`config.mk`:
```
export PLATFORM = asap7
export DESIGN_NAME = vga_fb_scanner
export DESIGN_NICKNAME = d
export VERILOG_FILES = /design/src/rtl/vga_fb_scanner.sv
export SDC_FILE = /design/constraint.sdc
export NUM_CORES = 1
export LEC_CHECK = 0
export ABC_AREA = 1
export ABC_CLOCK_PERIOD_IN_PS = 400
export BUFFER_PORTS_ARGS = -buffer_cell BUFx2_ASAP7_75t_R
export CAP_MARGIN = 30
export CELL_PAD_IN_SITES_DETAIL_PLACEMENT = 1
export CELL_PAD_IN_SITES_GLOBAL_PLACEMENT = 1
export CORE_MARGIN = 1
export CORE_UTILIZATION = 35
export CORNER = TC
export DETAILED_ROUTE_END_ITERATION = 10
export PLACE_DENSITY_LB_ADDON = 0.1
export SKIP_LAST_GASP = 1
export SYNTH_ARGS = -nofsm -noshare
export SYNTH_HDL_FRONTEND = slang
export SYNTH_SLANG_ARGS = --single-unit
```
`constraint.sdc`:
```
# times in ps, capacitances in fF
create_clock -name clk -period 400 [get_ports clk]
set_input_delay 20 -clock clk [delete_from_list [all_inputs] [get_ports clk]]
set_output_delay 20 -clock clk [all_outputs]
set_load 1 [all_outputs]
```
`src/rtl/vga_fb_scanner.sv`:
```
// rtl/vga_fb_scanner.sv - VGA timing generator and 2x-upscaling frame-buffer read scanner
module vga_fb_scanner #(
    parameter int CLK_DIV  = 4,
    parameter int H_ACTIVE = 640,
    parameter int H_FP     = 16,
    parameter int H_SYNC   = 96,
    parameter int H_BP     = 48,
    parameter int V_ACTIVE = 480,
    parameter int V_FP     = 10,
    parameter int V_SYNC   = 2,
    parameter int V_BP     = 33,
    parameter int FB_W     = 320
) (
    input  logic        clk,
    input  logic        rst_n,
    input  logic [15:0] fb_pixel,
    output logic [16:0] fb_read_addr,
    output logic        hsync,
    output logic        vsync,
    output logic        video_on,
    output logic [11:0] rgb,
    output logic        frame_tick
);

    localparam int H_TOTAL = H_ACTIVE + H_FP + H_SYNC + H_BP;
    localparam int V_TOTAL = V_ACTIVE + V_FP + V_SYNC + V_BP;
    localparam int DW      = (CLK_DIV > 1) ? $clog2(CLK_DIV) : 1;

    localparam logic [DW-1:0] DIV_LAST = DW'(CLK_DIV - 1);
    localparam logic [9:0]    H_LAST   = 10'(H_TOTAL - 1);
    localparam logic [9:0]    V_LAST   = 10'(V_TOTAL - 1);
    localparam logic [9:0]    H_ACT    = 10'(H_ACTIVE);
    localparam logic [9:0]    V_ACT    = 10'(V_ACTIVE);
    localparam logic [9:0]    HS_FIRST = 10'(H_ACTIVE + H_FP);
    localparam logic [9:0]    HS_LAST  = 10'(H_ACTIVE + H_FP + H_SYNC - 1);
    localparam logic [9:0]    VS_FIRST = 10'(V_ACTIVE + V_FP);
    localparam logic [9:0]    VS_LAST  = 10'(V_ACTIVE + V_FP + V_SYNC - 1);

    logic [DW-1:0] div_cnt;
    logic [9:0]    h_cnt;
    logic [9:0]    v_cnt;
    logic          tick;
    logic          tick_d;
    logic          h_last;
    logic          v_last;
    logic          active;
    logic          hs_raw;
    logic          vs_raw;
    logic [16:0]   row;
    logic [16:0]   col;
    logic [16:0]   row_base;
    logic [16:0]   pix_addr;
    logic          unused_pixel_bits;

    assign tick   = (div_cnt == DIV_LAST);
    assign h_last = (h_cnt == H_LAST);
    assign v_last = (v_cnt == V_LAST);
    assign active = (h_cnt < H_ACT) && (v_cnt < V_ACT);
    assign hs_raw = !((h_cnt >= HS_FIRST) && (h_cnt <= HS_LAST));
    assign vs_raw = !((v_cnt >= VS_FIRST) && (v_cnt <= VS_LAST));

    // Halving both counters repeats each buffer pixel over a 2x2 block of screen pixels.
    assign row = {8'd0, v_cnt[9:1]};
    assign col = {8'd0, h_cnt[9:1]};

    generate
        if (FB_W == 320) begin : g_mul320
            assign row_base = (row << 8) + (row << 6);
        end else begin : g_mul_generic
            assign row_base = row * 17'(FB_W);
        end
    endgenerate

    assign pix_addr          = row_base + col;
    assign unused_pixel_bits = &{1'b0, fb_pixel[11], fb_pixel[5], fb_pixel[0]};

    always_ff @(posedge clk or negedge rst_n) begin
        if (!rst_n) begin
            div_cnt <= '0;
            tick_d  <= 1'b0;
        end else begin
            div_cnt <= tick ? '0 : div_cnt + 1'b1;
            tick_d  <= tick;
        end
    end

    always_ff @(posedge clk or negedge rst_n) begin
        if (!rst_n) begin
            h_cnt <= '0;
            v_cnt <= '0;
        end else if (tick) begin
            if (h_last) begin
                h_cnt <= '0;
                v_cnt <= v_last ? 10'd0 : v_cnt + 10'd1;
            end else begin
                h_cnt <= h_cnt + 10'd1;
            end
        end
    end

    // Address is issued one clk after the counters move, so read data settles before the next tick.
    always_ff @(posedge clk or negedge rst_n) begin
        if (!rst_n) begin
            fb_read_addr <= '0;
        end else if (tick_d) begin
            fb_read_addr <= active ? pix_addr : 17'd0;
        end
    end

    // On each tick the counters still hold the pixel whose data is now on fb_pixel.
    always_ff @(posedge clk or negedge rst_n) begin
        if (!rst_n) begin
            video_on <= 1'b0;
            hsync    <= 1'b1;
            vsync    <= 1'b1;
            rgb      <= 12'h000;
        end else if (tick) begin
            video_on <= active;
            hsync    <= hs_raw;
            vsync    <= vs_raw;
            rgb      <= active ? {fb_pixel[15:12], fb_pixel[10:7], fb_pixel[4:1]} : 12'h000;
        end
    end

    always_ff @(posedge clk or negedge rst_n) begin
        if (!rst_n) begin
            frame_tick <= 1'b0;
        end else begin
            frame_tick <= tick && h_last && (v_cnt == V_ACT - 10'd1);
        end
    end

endmodule

```
## Yosys cells after proc, flatten, opt, wreduce, memory -nomap -nowiden

Index checks and enable logic that the tools add are counted.

- Add/subtract/negate cells: 5
- Magnitude comparators: 6
- Equality and inequality tests: 4
- Multiplexer cells: 5
- Reduce and logical (&&, ||, !) cells: 8

Operators by type and width:

| operator | number |
|---|---|
| adder 10 x 1 -> 10 bit (second input constant) | 2 |
| == test 10 bit (second input constant) | 2 |
| 2-to-1 mux 10 bit | 2 |
| adder 17 x 15 -> 17 bit | 1 |
| adder 17 x 9 -> 17 bit | 1 |
| 2-to-1 mux 17 bit | 1 |
| 2-to-1 mux 12 bit | 1 |
| == test 10 x 9 -> 1 bit (second input constant) | 1 |
| greater-or-equal comparator 10 bit (second input constant) | 1 |
| greater-or-equal comparator 10 x 9 -> 1 bit (second input constant) | 1 |
| less-or-equal comparator 10 bit (second input constant) | 1 |
| less-or-equal comparator 10 x 9 -> 1 bit (second input constant) | 1 |
| < comparator 10 bit (second input constant) | 1 |
| < comparator 10 x 9 -> 1 bit (second input constant) | 1 |
| logical AND 1 bit | 5 |
| adder 2 x 1 -> 2 bit (second input constant) | 1 |
| == test 2 bit (second input constant) | 1 |
| zero test 1 bit | 2 |
| 2-to-1 mux 2 bit | 1 |
| AND reduction 2 bit | 1 |

- Register bits after elaboration: 56
- Input bits: 18

## Logic depth before layout (Yosys ltp)

Gate-level depths: netlist (run 1).

- Depth in word-level cells: 3
- Gate-level depth with buffers: 10
- Gate-level depth less buffers: 9

## Worst setup path before layout (run 1)

OpenSTA, ideal clock, no wires.

- Kind: register -> register
- Start: register v_cnt[3]
- End: register fb_read_addr[14]
- Library setup time: 24.8 ps
- Data arrival time: 358.5 ps
- Required time: 375.2 ps
- Slack: 16.7 ps
- Cell stages (with the launch flop): 10
- Buffers on the path: 0
- Period minus slack after synthesis: 383.3 ps
- Path through: DFFASRHQNx1 > FAx1 > INVx1 > NOR2x1 > FAx1 > MAJx2 > OAI21x1 > AOI21x1 > XOR2x2 > OAI21x1

- Word-level cells in the longest chain between the ends: 3
- Elaborated cells on any way between the ends: 5

Ends and longest elaborated chain:

| what | line | text |
|---|---|---|
| from (decl) | 41 | `logic [9:0] v_cnt;` |
| from (signal assigned) | 94 | `v_cnt <= v_last ? 10'd0 : v_cnt + 10'd1;` |
| adder 17 x 15 -> 17 bit or < comparator 10 x 9 -> 1 bit (tied branches) | 68, 58 |  |
| adder 17 x 9 -> 17 bit or logical AND 1 bit (tied branches) | 74, 58 |  |
| 2-to-1 mux 17 bit * | 106 | `fb_read_addr <= active ? pix_addr : 17'd0;` |
| to (signal assigned) | 106 |  |
| to (decl) | 17 | `output logic [16:0] fb_read_addr,` |

Every way passes the cells marked *; elsewhere a longest branch is shown, timed or not.
A chain may end at the register's enable or synchronous reset.

## Worst setup path after layout (run 1)

- Start: register v_cnt[1]
- End: register fb_read_addr[14]

Same word-level chain as after synthesis.

==> results of run 1 <==
==> metrics by stage <==
step           worst slack, ps  utilization [%]  cells  instance area [sq um]  hold WS, ps
2_1_floorplan             16.7                -    385                   49.5        -6.67
3_3_place_gp              21.7             42.0    513                   55.1         41.0
5_1_grt                   5.54             44.2    550                   58.0        0.716
3_5_place_dp              18.1             42.0    513                   55.1         41.5
4_1_cts                   19.1             44.2    550                   58.0         2.93
6_report                  24.0             44.2    550                   58.0         4.39
==> worst register-to-register path, delay by kind of cell, from the launching register on <==
kind	cells	stage delay, ps
adders and majority gates	3	159
DFF	1	75
AOI/OAI and AO/OA	3	49
xor gates and xnor gates	1	29
buffers and inverters	1	24
and+or+nand+nor	1	24
==> path summary, 6_finish.rpt <==
kind	start	end	slack, ps
hold reg to reg	rgb[3]	rgb[3]	56
min in group asynchronous	rst_n	hsync	15
setup / recovery	v_cnt[1]	fb_read_addr[14]	24
max in group asynchronous	rst_n	rgb[5]	323
setup reg to reg	v_cnt[1]	fb_read_addr[14]	24
hold / removal	fb_pixel[2]	rgb[1]	4
==> cells in the mapped netlist, drive strengths merged <==
master | n | area, sq um
AND2 | 9 | 0.846
AND3 | 7 | 0.612
AND4 | 3 | 0.306
AND5 | 1 | 0.117
AO21 | 6 | 0.525
AO22 | 6 | 0.787
AOI21 | 9 | 1.05
AOI22 | 1 | 0.146
BUF | 9 | 0.802
DFFASRHQN | 56 | 21.2
FA | 3 | 0.612
INV | 83 | 3.67
MAJ | 1 | 0.131
NAND2 | 27 | 2.42
NAND3 | 2 | 0.321
NOR2 | 28 | 2.68
NOR3 | 5 | 0.802
OA21 | 3 | 0.306
OAI21 | 14 | 1.63
OAI22 | 18 | 2.62
OR2 | 1 | 0.0875
OR3 | 3 | 0.262
OR4 | 5 | 0.525
OR5 | 3 | 0.350
TIEHI | 1 | 0.0437
XNOR2 | 3 | 0.481
XOR2 | 23 | 3.69
==> power groups by stage <==
stage	Clock, W	Combinational [W]	Sequential, W
after global routing	0.0000911	0.0000221	0.000108
after global placement	0	0.0000155	0.000111
after detailed placement	0	0.0000156	0.000111
after floorplan	0	0.00000758	0.000111
final	0.0000831	0.0000205	0.000108
after CTS	0.0000863	0.0000205	0.000108
==> routing by layer <==
layer / up-vias / part of all wire [%] / global-route usage (%)
M5: 0 / 2.8 / 1.95
M6: 0 / 0 / 0
M3: 95 / 50 / 13.1
M7: - / 0 / 0
M1: 1232 / - / -
M2: 1768 / 41 / 14.4
M4: 26 / 5.8 / 1.63
==> area by class of cell <==
type                       instances  area share [%]
inverter                          83            6.34
tap                               84            4.23
clock buffer                       6            1.01
tie                               56            4.23
multi-input combinational        181            36.8
sequential                        56            36.6
timing repair buffer              82            10.5
clock inverter                     2           0.327
==> kinds of logic (layout without fill, tap and decap cells) <==
| group | Yosys count | in the layout | share of synthesized area [%] |
|---|---|---|---|
| and+or+nand+nor | 94 | 94 | 19.8 |
| buffers and inverters | 92 | 173 | 9.51 |
| AOI/OAI and AO/OA | 57 | 57 | 15.0 |
| DFF | 56 | 56 | 45.1 |
| xor gates and xnor gates | 26 | 26 | 8.86 |
| adders and majority gates | 4 | 4 | 1.58 |
| other | 1 | 56 | 0.0929 |
==> state kept, by name (all words and copies together), names as in the netlist <==
| name | flops |
|---|---|
| div_cnt | 2 |
| fb_read_addr | 17 |
| frame_tick | 1 |
| h_cnt | 10 |
| hsync | 1 |
| rgb | 12 |
| tick_d | 1 |
| v_cnt | 10 |
| video_on | 1 |
| vsync | 1 |
==> impl_metrics.json, run 1 <==
{
  "p_sw_share_pct": 32.2,
  "hold_viol": 0,
  "grt_max_degree": 28,
  "fill_cells": 875,
  "crit_chain": "FAx1 > INVx1 > NOR2x1 > FAx1 > MAJx2 > OAI21x1 > AOI21x1 > XOR2x2 > OAI21x1",
  "clock_path_buffers": 2,
  "wl_m4_microns": 52,
  "p_per_area_nw_per_um2": 3650,
  "avgSynthCellArea_sq_um": 0.143,
  "place.gp.congestion": 0.527,
  "cp.buffers_inverters": 1,
  "power.total_w": 0.000211,
  "cts_sinks": 56,
  "p_clk_share_pct": 39.3,
  "gr-usage-all-layers_pct": 6.37,
  "grt_pass1_wl_microns": 1500,
  "worstSetupPathType": "reg2reg",
  "pwr-share-comb_pct": 9.7,
  "multi_input_area_sq_um": 21.3,
  "vdd_ir_drop_max_mv": 1.50,
  "start_util_pct": 35.9,
  "clkLatencyLatePin_ps": 61,
  "insertedDiodeCount": 0,
  "seqPwrFrac_pct": 50.9,
  "p_int_w": 0.000143,
  "fin_crit_ps": 376,
  "cap_violations": 0,
  "grt_pass1_vias": 3157,
  "clock.fmax_mhz": 2660,
  "slew_violations": 0,
  "wl_m3_microns": 446,
  "slew_headroom_pct": 49.8,
  "num_vias": 3121,
  "drt_iter0_markers": 34,
  "cpMaxStageDelayCell": "FAx1",
  "layout_common_cells": "INVx1 (82), BUFx2 (76), DFFASRHQNx1 (56), TIEHIx1 (56), NAND2x1 (26)",
  "critPathTopFamily": "adder cells",
  "regArea_sq_um": 21.2,
  "rsz0062_at_grt": "false",
  "ys_warn_count": 1,
  "fin_nets": 486,
  "yosysSeqAreaShare_pct": 45.1,
  "syn_area_sq_um": 47.1,
  "critPathMaxStageDelay_ps": 82,
  "cts_resized": 0,
  "ant_nets": 0,
  "die_h_microns": 13.6,
  "drc": 0,
  "cts_hold_buf": 29,
  "grt-ovfl-total": 0,
  "final_common_cell": "INVx1",
  "dieArea_sq_um": 185,
  "cp_max_fo": 4,
  "startpoint_type": "register",
  "fin_setup_tns_ps": 0,
  "post_drt_wl_per_cell_microns": 1.63,
  "pin_count": 51,
  "p_leak_nw": 43.5,
  "drive_above_1_share_pct": 29.4,
  "crit_path_end_kind": "register",
  "min_delay_path_depth": 5,
  "ys_types": 33,
  "critical_path_arrival_ps": 419,
  "chipWidth_microns": 13.6,
  "numCtsBuffers": 5,
  "required_ps": 443,
  "status": "complete, no violations",
  "setup_viol": 0,
  "wl_microns": 895,
  "switching_power_w": 0.0000680,
  "fin_crit_sh_pct": 94.0,
  "cts_max_level": 2,
  "io_buffers": 46,
  "ff2ff_path_depth": 9,
  "worst_pin_slew_ps": 161,
  "cts_setup_buffers": 0,
  "holdCritPathClass": "in2reg",
  "syn_inst": 330,
  "area_growth_syn_to_layout_pct": 23.2,
  "cts.reportedPaths.clkPinSlew_ps": 32,
  "core-area_sq_um": 131,
  "dpl.hpwl_microns": 671,
  "viasPerCell": 5.67,
  "cts_tree": "built",
  "cts_root_buffer": "BUFx4",
  "num_rows": 42,
  "ys_ff_latch": 56,
  "cp.depth": 9,
  "wl_m2_microns": 370,
  "skew_ps": 5.11,
  "firstDrtPassIters": 3
}
Note: power is estimated with default switching activity, not from simulation.
==> run 2: changes to the inputs <==
CTS_BUF_LIST = BUFx4_ASAP7_75t_R   (was default)
==> run 2 against run 1 <==
Combinational power barely moved. Global-route usage hardly changed. Clock-buffer cell count stayed put. Design area hardly changed. Clock skew decreased by 0.097 ps.
==> impl_metrics.json, run 2 (synthesized netlist as in run 1, its figures left out) <==
{
  "status": "complete, no violations",
  "pin_count": 51,
  "design_area_sq_um": 58.0,
  "clock_path_buffers": 2,
  "fin_crit_ps": 376,
  "cts_sinks": 56,
  "grt_pass1_wl_microns": 1500,
  "start_util_pct": 35.9,
  "vdd_ir_drop_max_mv": 1.50,
  "seqPwrFrac_pct": 50.5,
  "largest_register_ffs": 17,
  "crit_path_end_kind": "register",
  "critical_path_arrival_ps": 419,
  "p_int_w": 0.000145,
  "cp_max_fo": 4,
  "num_vias": 3121,
  "die_h_microns": 13.6,
  "p_per_area_nw_per_um2": 3670,
  "cts_setup_buffers": 0,
  "rsz0062_at_grt": "false",
  "fin_setup_tns_ps": 0,
  "slew_violations": 0,
  "final_util_pct": 44.3,
  "num_rows": 42,
  "fin_nets": 486,
  "slew_headroom_pct": 49.8,
  "grt-ovfl-total": 0,
  "wl_microns": 894,
  "io_buffers": 46,
  "regMostFlops": "fb_read_addr",
  "skew_ps": 5.01,
  "p_clk_share_pct": 39.9,
  "clkLatencyLatePin_ps": 61,
  "viasPerCell": 5.67,
  "insertedDiodeCount": 0,
  "dpl.hpwl_microns": 671,
  "numCtsBuffers": 5,
  "switching_power_w": 0.0000679,
  "fin_crit_sh_pct": 94.0,
  "cts_root_buffer": "BUFx4",
  "hold_viol": 0,
  "startpoint_type": "register",
  "post_drt_wl_per_cell_microns": 1.63,
  "p_sw_share_pct": 31.8,
  "drt_iter0_markers": 23,
  "clock.fmax_mhz": 2660,
  "finalWorstSetupSlack_ps": 24.1,
  "pwr-share-comb_pct": 9.6,
  "area_growth_syn_to_layout_pct": 23.2,
  "final_common_cell": "INVx1",
  "worst_pin_slew_ps": 161,
  "layout_common_cells": "INVx1 (82), BUFx2 (75), DFFASRHQNx1 (56), TIEHIx1 (56), NAND2x1 (26)",
  "fill_cells": 876,
  "critPathMaxStageDelay_ps": 82,
  "pre_cts_ws_ps": 18.1,
  "required_ps": 443,
  "firstDrtPassIters": 3,
  "dieArea_sq_um": 185,
  "cts.reportedPaths.clkPinSlew_ps": 32,
  "setup_viol": 0,
  "ant_nets": 0,
  "core-area_sq_um": 131,
  "place_area_sq_um": 55.1,
  "cts_max_level": 2,
  "drc": 0,
  "crit_chain": "FAx1 > INVx1 > NOR2x1 > FAx1 > MAJx2 > OAI21x1 > AOI21x1 > XOR2x2 > OAI21x1",
  "reg.largest.list": "fb_read_addr x17, rgb x12",
  "place.gp.congestion": 0.527,
  "holdCritPathClass": "in2reg",
  "cts_tree": "built",
  "worst_hold_slack_ps": 4.42,
  "cap_violations": 0,
  "p_leak_nw": 43.6,
  "cts_resized": 0,
  "drive_above_1_share_pct": 29.4,
  "grt_max_degree": 28,
  "grt_pass1_vias": 3153,
  "worstSetupPathType": "reg2reg",
  "cpMaxStageDelayCell": "FAx1",
  "chipWidth_microns": 13.6,
  "gr-usage-all-layers_pct": 6.35
}
==> run 2: critical path, delay by kind of cell, from the launching register on <==
| kind | cells | cell delay (ps) |
|---|---|---|
| AO/OA/AOI/OAI | 3 | 48 |
| adder cells (fa/ha/maj) | 3 | 159 |
| flip-flops | 1 | 75 |
| buffers and inverters | 1 | 24 |
| XOR/XNOR | 1 | 29 |
| AND/OR/NAND/NOR | 1 | 24 |
==> run 2: power groups by stage <==
stage / clock, W / combinational, W / sequential (W)
5_1_grt: 0.0000929 / 0.0000221 / 0.000108
3_5_place_dp: 0 / 0.0000156 / 0.000111
2_1_floorplan: 0 / 0.00000758 / 0.000111
6_report: 0.0000850 / 0.0000205 / 0.000108
3_3_place_gp: 0 / 0.0000155 / 0.000111
4_1_cts: 0.0000881 / 0.0000205 / 0.000108
==> run 2: per-stage QoR <==
step                instances  total power [W]
finish                    550         0.000213
global route              550         0.000223
CTS                       550         0.000216
detailed placement        513         0.000127
global placement          513         0.000127
floorplan                 385         0.000119
==> run 2: repair_timing <==
| action | in CTS | in global routing |
|---|---|---|
| endpoints found under the setup margin | 0 | 0 |
| hold endpoints to repair | 41 | 0 |
| hold buffers | 29 | 0 |
==> run 2: worst paths after layout <==
| path | from | endpoint | slack (ps) | cells after the start |
|---|---|---|---|---|
| worst max-delay path | v_cnt[1] | fb_read_addr[14] | 24 | 9 |
| worst min-delay path | fb_pixel[2] | rgb[1] | 4 | 5 |
| worst max register to register | v_cnt[1] | fb_read_addr[14] | 24 | 9 |
| worst min register to register | rgb[3] | rgb[3] | 56 | 1 |
| max in group asynchronous | rst_n | rgb[5] | 323 | 5 |
| min in group asynchronous | rst_n | hsync | 15 | 5 |
==> run 2: metal layers <==
| metal | GRT usage, % | wire length, microns | vias up |
|---|---|---|---|
| M5 | 1.95 | 25 | 0 |
| M6 | 0 | 0 | 0 |
| M3 | 13.1 | 446 | 97 |
| M4 | 1.63 | 49 | 27 |
| M1 | - | - | 1232 |
| M2 | 14.3 | 373 | 1765 |
| M7 | 0 | 0 | - |
==> run 2: final cells by class <==
class | count | area, sq um | area share [%]
repair buffers | 82 | 6.08 | 10.5
multi-input cells | 181 | 21.3 | 36.8
clock inverters | 2 | 0.190 | 0.327
tie cells | 56 | 2.45 | 4.22
flip-flops and latches | 56 | 21.2 | 36.6
inverters | 83 | 3.67 | 6.33
clock buffers | 6 | 0.612 | 1.06
well taps | 84 | 2.45 | 4.22
==> run 3: changes to the inputs <==
ABC_CLOCK_PERIOD_IN_PS = 370   (was 400)
CTS_CLUSTER_SIZE = 25   (was default)
PLACE_DENSITY = 0.74   (was default)
PLACE_DENSITY_LB_ADDON = default   (was 0.1)
clock period = 370 ps   (was 400 ps; I/O delays follow)
==> run 3 against run 2 <==
Critical path type unchanged. Total power increased by 8.7%. Non-clock buffer count increased by 5. First-iteration DRC count increased by 13%. Largest power group unchanged. Combinational power increased by 8%. The run now ends with negative hold slack unresolved. Worst setup slack got worse by 9.1 ps. Clock power increased by 9.4%. Critical endpoint unchanged. Via count increased by 1.1%. Final cell count increased by 0.91%.
==> impl_metrics.json, run 3 (synthesized netlist as in run 1, its figures left out) <==
{
  "status": "complete, but fails checks",
  "violations": "negative hold slack",
  "num_rows": 42,
  "worstSetupPathType": "reg2reg",
  "grt_max_degree": 41,
  "io_buffers": 46,
  "fill_cells": 904,
  "ff2ff_path_depth": 9,
  "cts_tree": "built",
  "regToRegStartpoint": "v_cnt[3]",
  "largest_register_ffs": 17,
  "cap_violations": 0,
  "cp_max_fo": 4,
  "drt_iter0_markers": 26,
  "dpl.hpwl_microns": 680,
  "hold_viol": 1,
  "fin_crit_ps": 355,
  "cts_sinks": 56,
  "timing.critical_path.from": "v_cnt[3]",
  "p_leak_nw": 44.7,
  "rsz0062_at_grt": "false",
  "ant_nets": 0,
  "fin_nets": 491,
  "post_drt_wl_per_cell_microns": 1.60,
  "num_vias": 3156,
  "critical_path_arrival_ps": 402,
  "holdCritPathClass": "in2async",
  "grt_pass1_vias": 3174,
  "gr-usage-all-layers_pct": 6.17,
  "area_growth_syn_to_layout_pct": 24.2,
  "cts_max_level": 2,
  "reg.largest.list": "fb_read_addr x17, rgb x12",
  "skew_ps": 4.90,
  "viasPerCell": 5.69,
  "regMostFlops": "fb_read_addr",
  "p_per_area_nw_per_um2": 3960,
  "vdd_ir_drop_max_mv": 1.81,
  "grt_pass1_wl_microns": 1450,
  "setup_viol": 0,
  "cts_resized": 0,
  "cts_root_buffer": "BUFx4",
  "core-area_sq_um": 131,
  "slew_headroom_pct": 42.8,
  "place.gp.congestion": 0.542,
  "clock_path_buffers": 2,
  "fin_crit_sh_pct": 95.9,
  "slew_violations": 0,
  "startpoint_type": "register",
  "dieArea_sq_um": 185,
  "drc": 0,
  "wl_microns": 890,
  "clkLatencyLatePin_ps": 62,
  "grt-ovfl-total": 0,
  "die_h_microns": 13.6,
  "worst_hold_slack_ps": -0.708,
  "cts.reportedPaths.clkPinSlew_ps": 33,
  "insertedDiodeCount": 0,
  "pin_count": 51,
  "numCtsBuffers": 5,
  "clock.fmax_mhz": 2820,
  "required_ps": 417,
  "drive_above_1_share_pct": 30.1,
  "start_util_pct": 35.9,
  "worst_pin_slew_ps": 183,
  "layout_common_cells": "INVx1 (82), BUFx2 (75), DFFASRHQNx1 (56), TIEHIx1 (56), NAND2x1 (26)",
  "fin_setup_tns_ps": 0,
  "chipWidth_microns": 13.6,
  "final_common_cell": "INVx1",
  "firstDrtPassIters": 2,
  "crit_path_end_kind": "register"
}
## run 3: changes by cell type in the layout (fill, tap and decap cells not counted), sizes merged
cell	change
BUF	+4
INV	+1
## run 3: path summary, 6_finish.rpt
check                           slack [ps]               end
worst max-delay path                    15  fb_read_addr[14]
worst min-delay path                  -0.7            rgb[0]
worst max register to register          15  fb_read_addr[14]
worst min register to register          56          video_on
max in group asynchronous              262   fb_read_addr[8]
min in group clk                         3            rgb[4]
## run 3: power by group
group / switching (W) / total [W] / leakage, nW / internal, W
clock network: 0.0000630 / 0.0000930 / 1.01 / 0.0000300
logic: 0.0000127 / 0.0000222 / 34.8 / 0.00000945
registers: 0.00000156 / 0.000116 / 8.89 / 0.000115
## run 3: critical path: stages (launching register included)
cell and delay (ps):
DFFASRHQNx1 76, FAx1 70, INVx1 25, NOR2x1 21, FAx1 36, MAJx2 36
OAI21x1 19, AOI21x1 17, XOR2x2 29, OAI21x1 12
## run 3: per-stage QoR
step / power, W / cell area, sq um / setup slack, ps / utilization (%) / cells
after floorplan: 0.000128 / 49.5 / -0.998 / - / 385
after global placement: 0.000137 / 55.4 / 7.45 / 42.3 / 517
after detailed placement: 0.000137 / 55.4 / -3.41 / 42.3 / 517
after CTS: 0.000233 / 58.2 / 13.8 / 44.4 / 552
after global routing: 0.000241 / 58.5 / 0.829 / 44.6 / 555
final: 0.000232 / 58.5 / 15.0 / 44.6 / 555
## run 3: layout make-up
| type | count | area [sq um] | area share [%] |
|---|---|---|---|
| clock inverter | 3 | 0.321 | 0.549 |
| clock buffer | 5 | 0.510 | 0.873 |
| tap | 84 | 2.45 | 4.19 |
| timing repair buffer | 87 | 6.52 | 11.1 |
| tie | 56 | 2.45 | 4.19 |
| inverter | 83 | 3.67 | 6.28 |
| multi-input combinational | 181 | 21.3 | 36.5 |
| sequential | 56 | 21.2 | 36.3 |
## run 3: timing repair
action / 4_1_cts / 5_1_grt
endpoints found under the setup margin: 1 / 0
setup buffers: 1 / 0
hold endpoints to repair: 49 / 3
hold buffers: 26 / 3
## run 3: per-layer routing
metal	GRT usage (%)	up-vias	wire, microns
M5	2.25	0	31
M4	1.34	39	47
M7	0	-	0
M1	-	1242	-
M6	0	0	0
M2	12.7	1772	333
M3	13.6	103	478
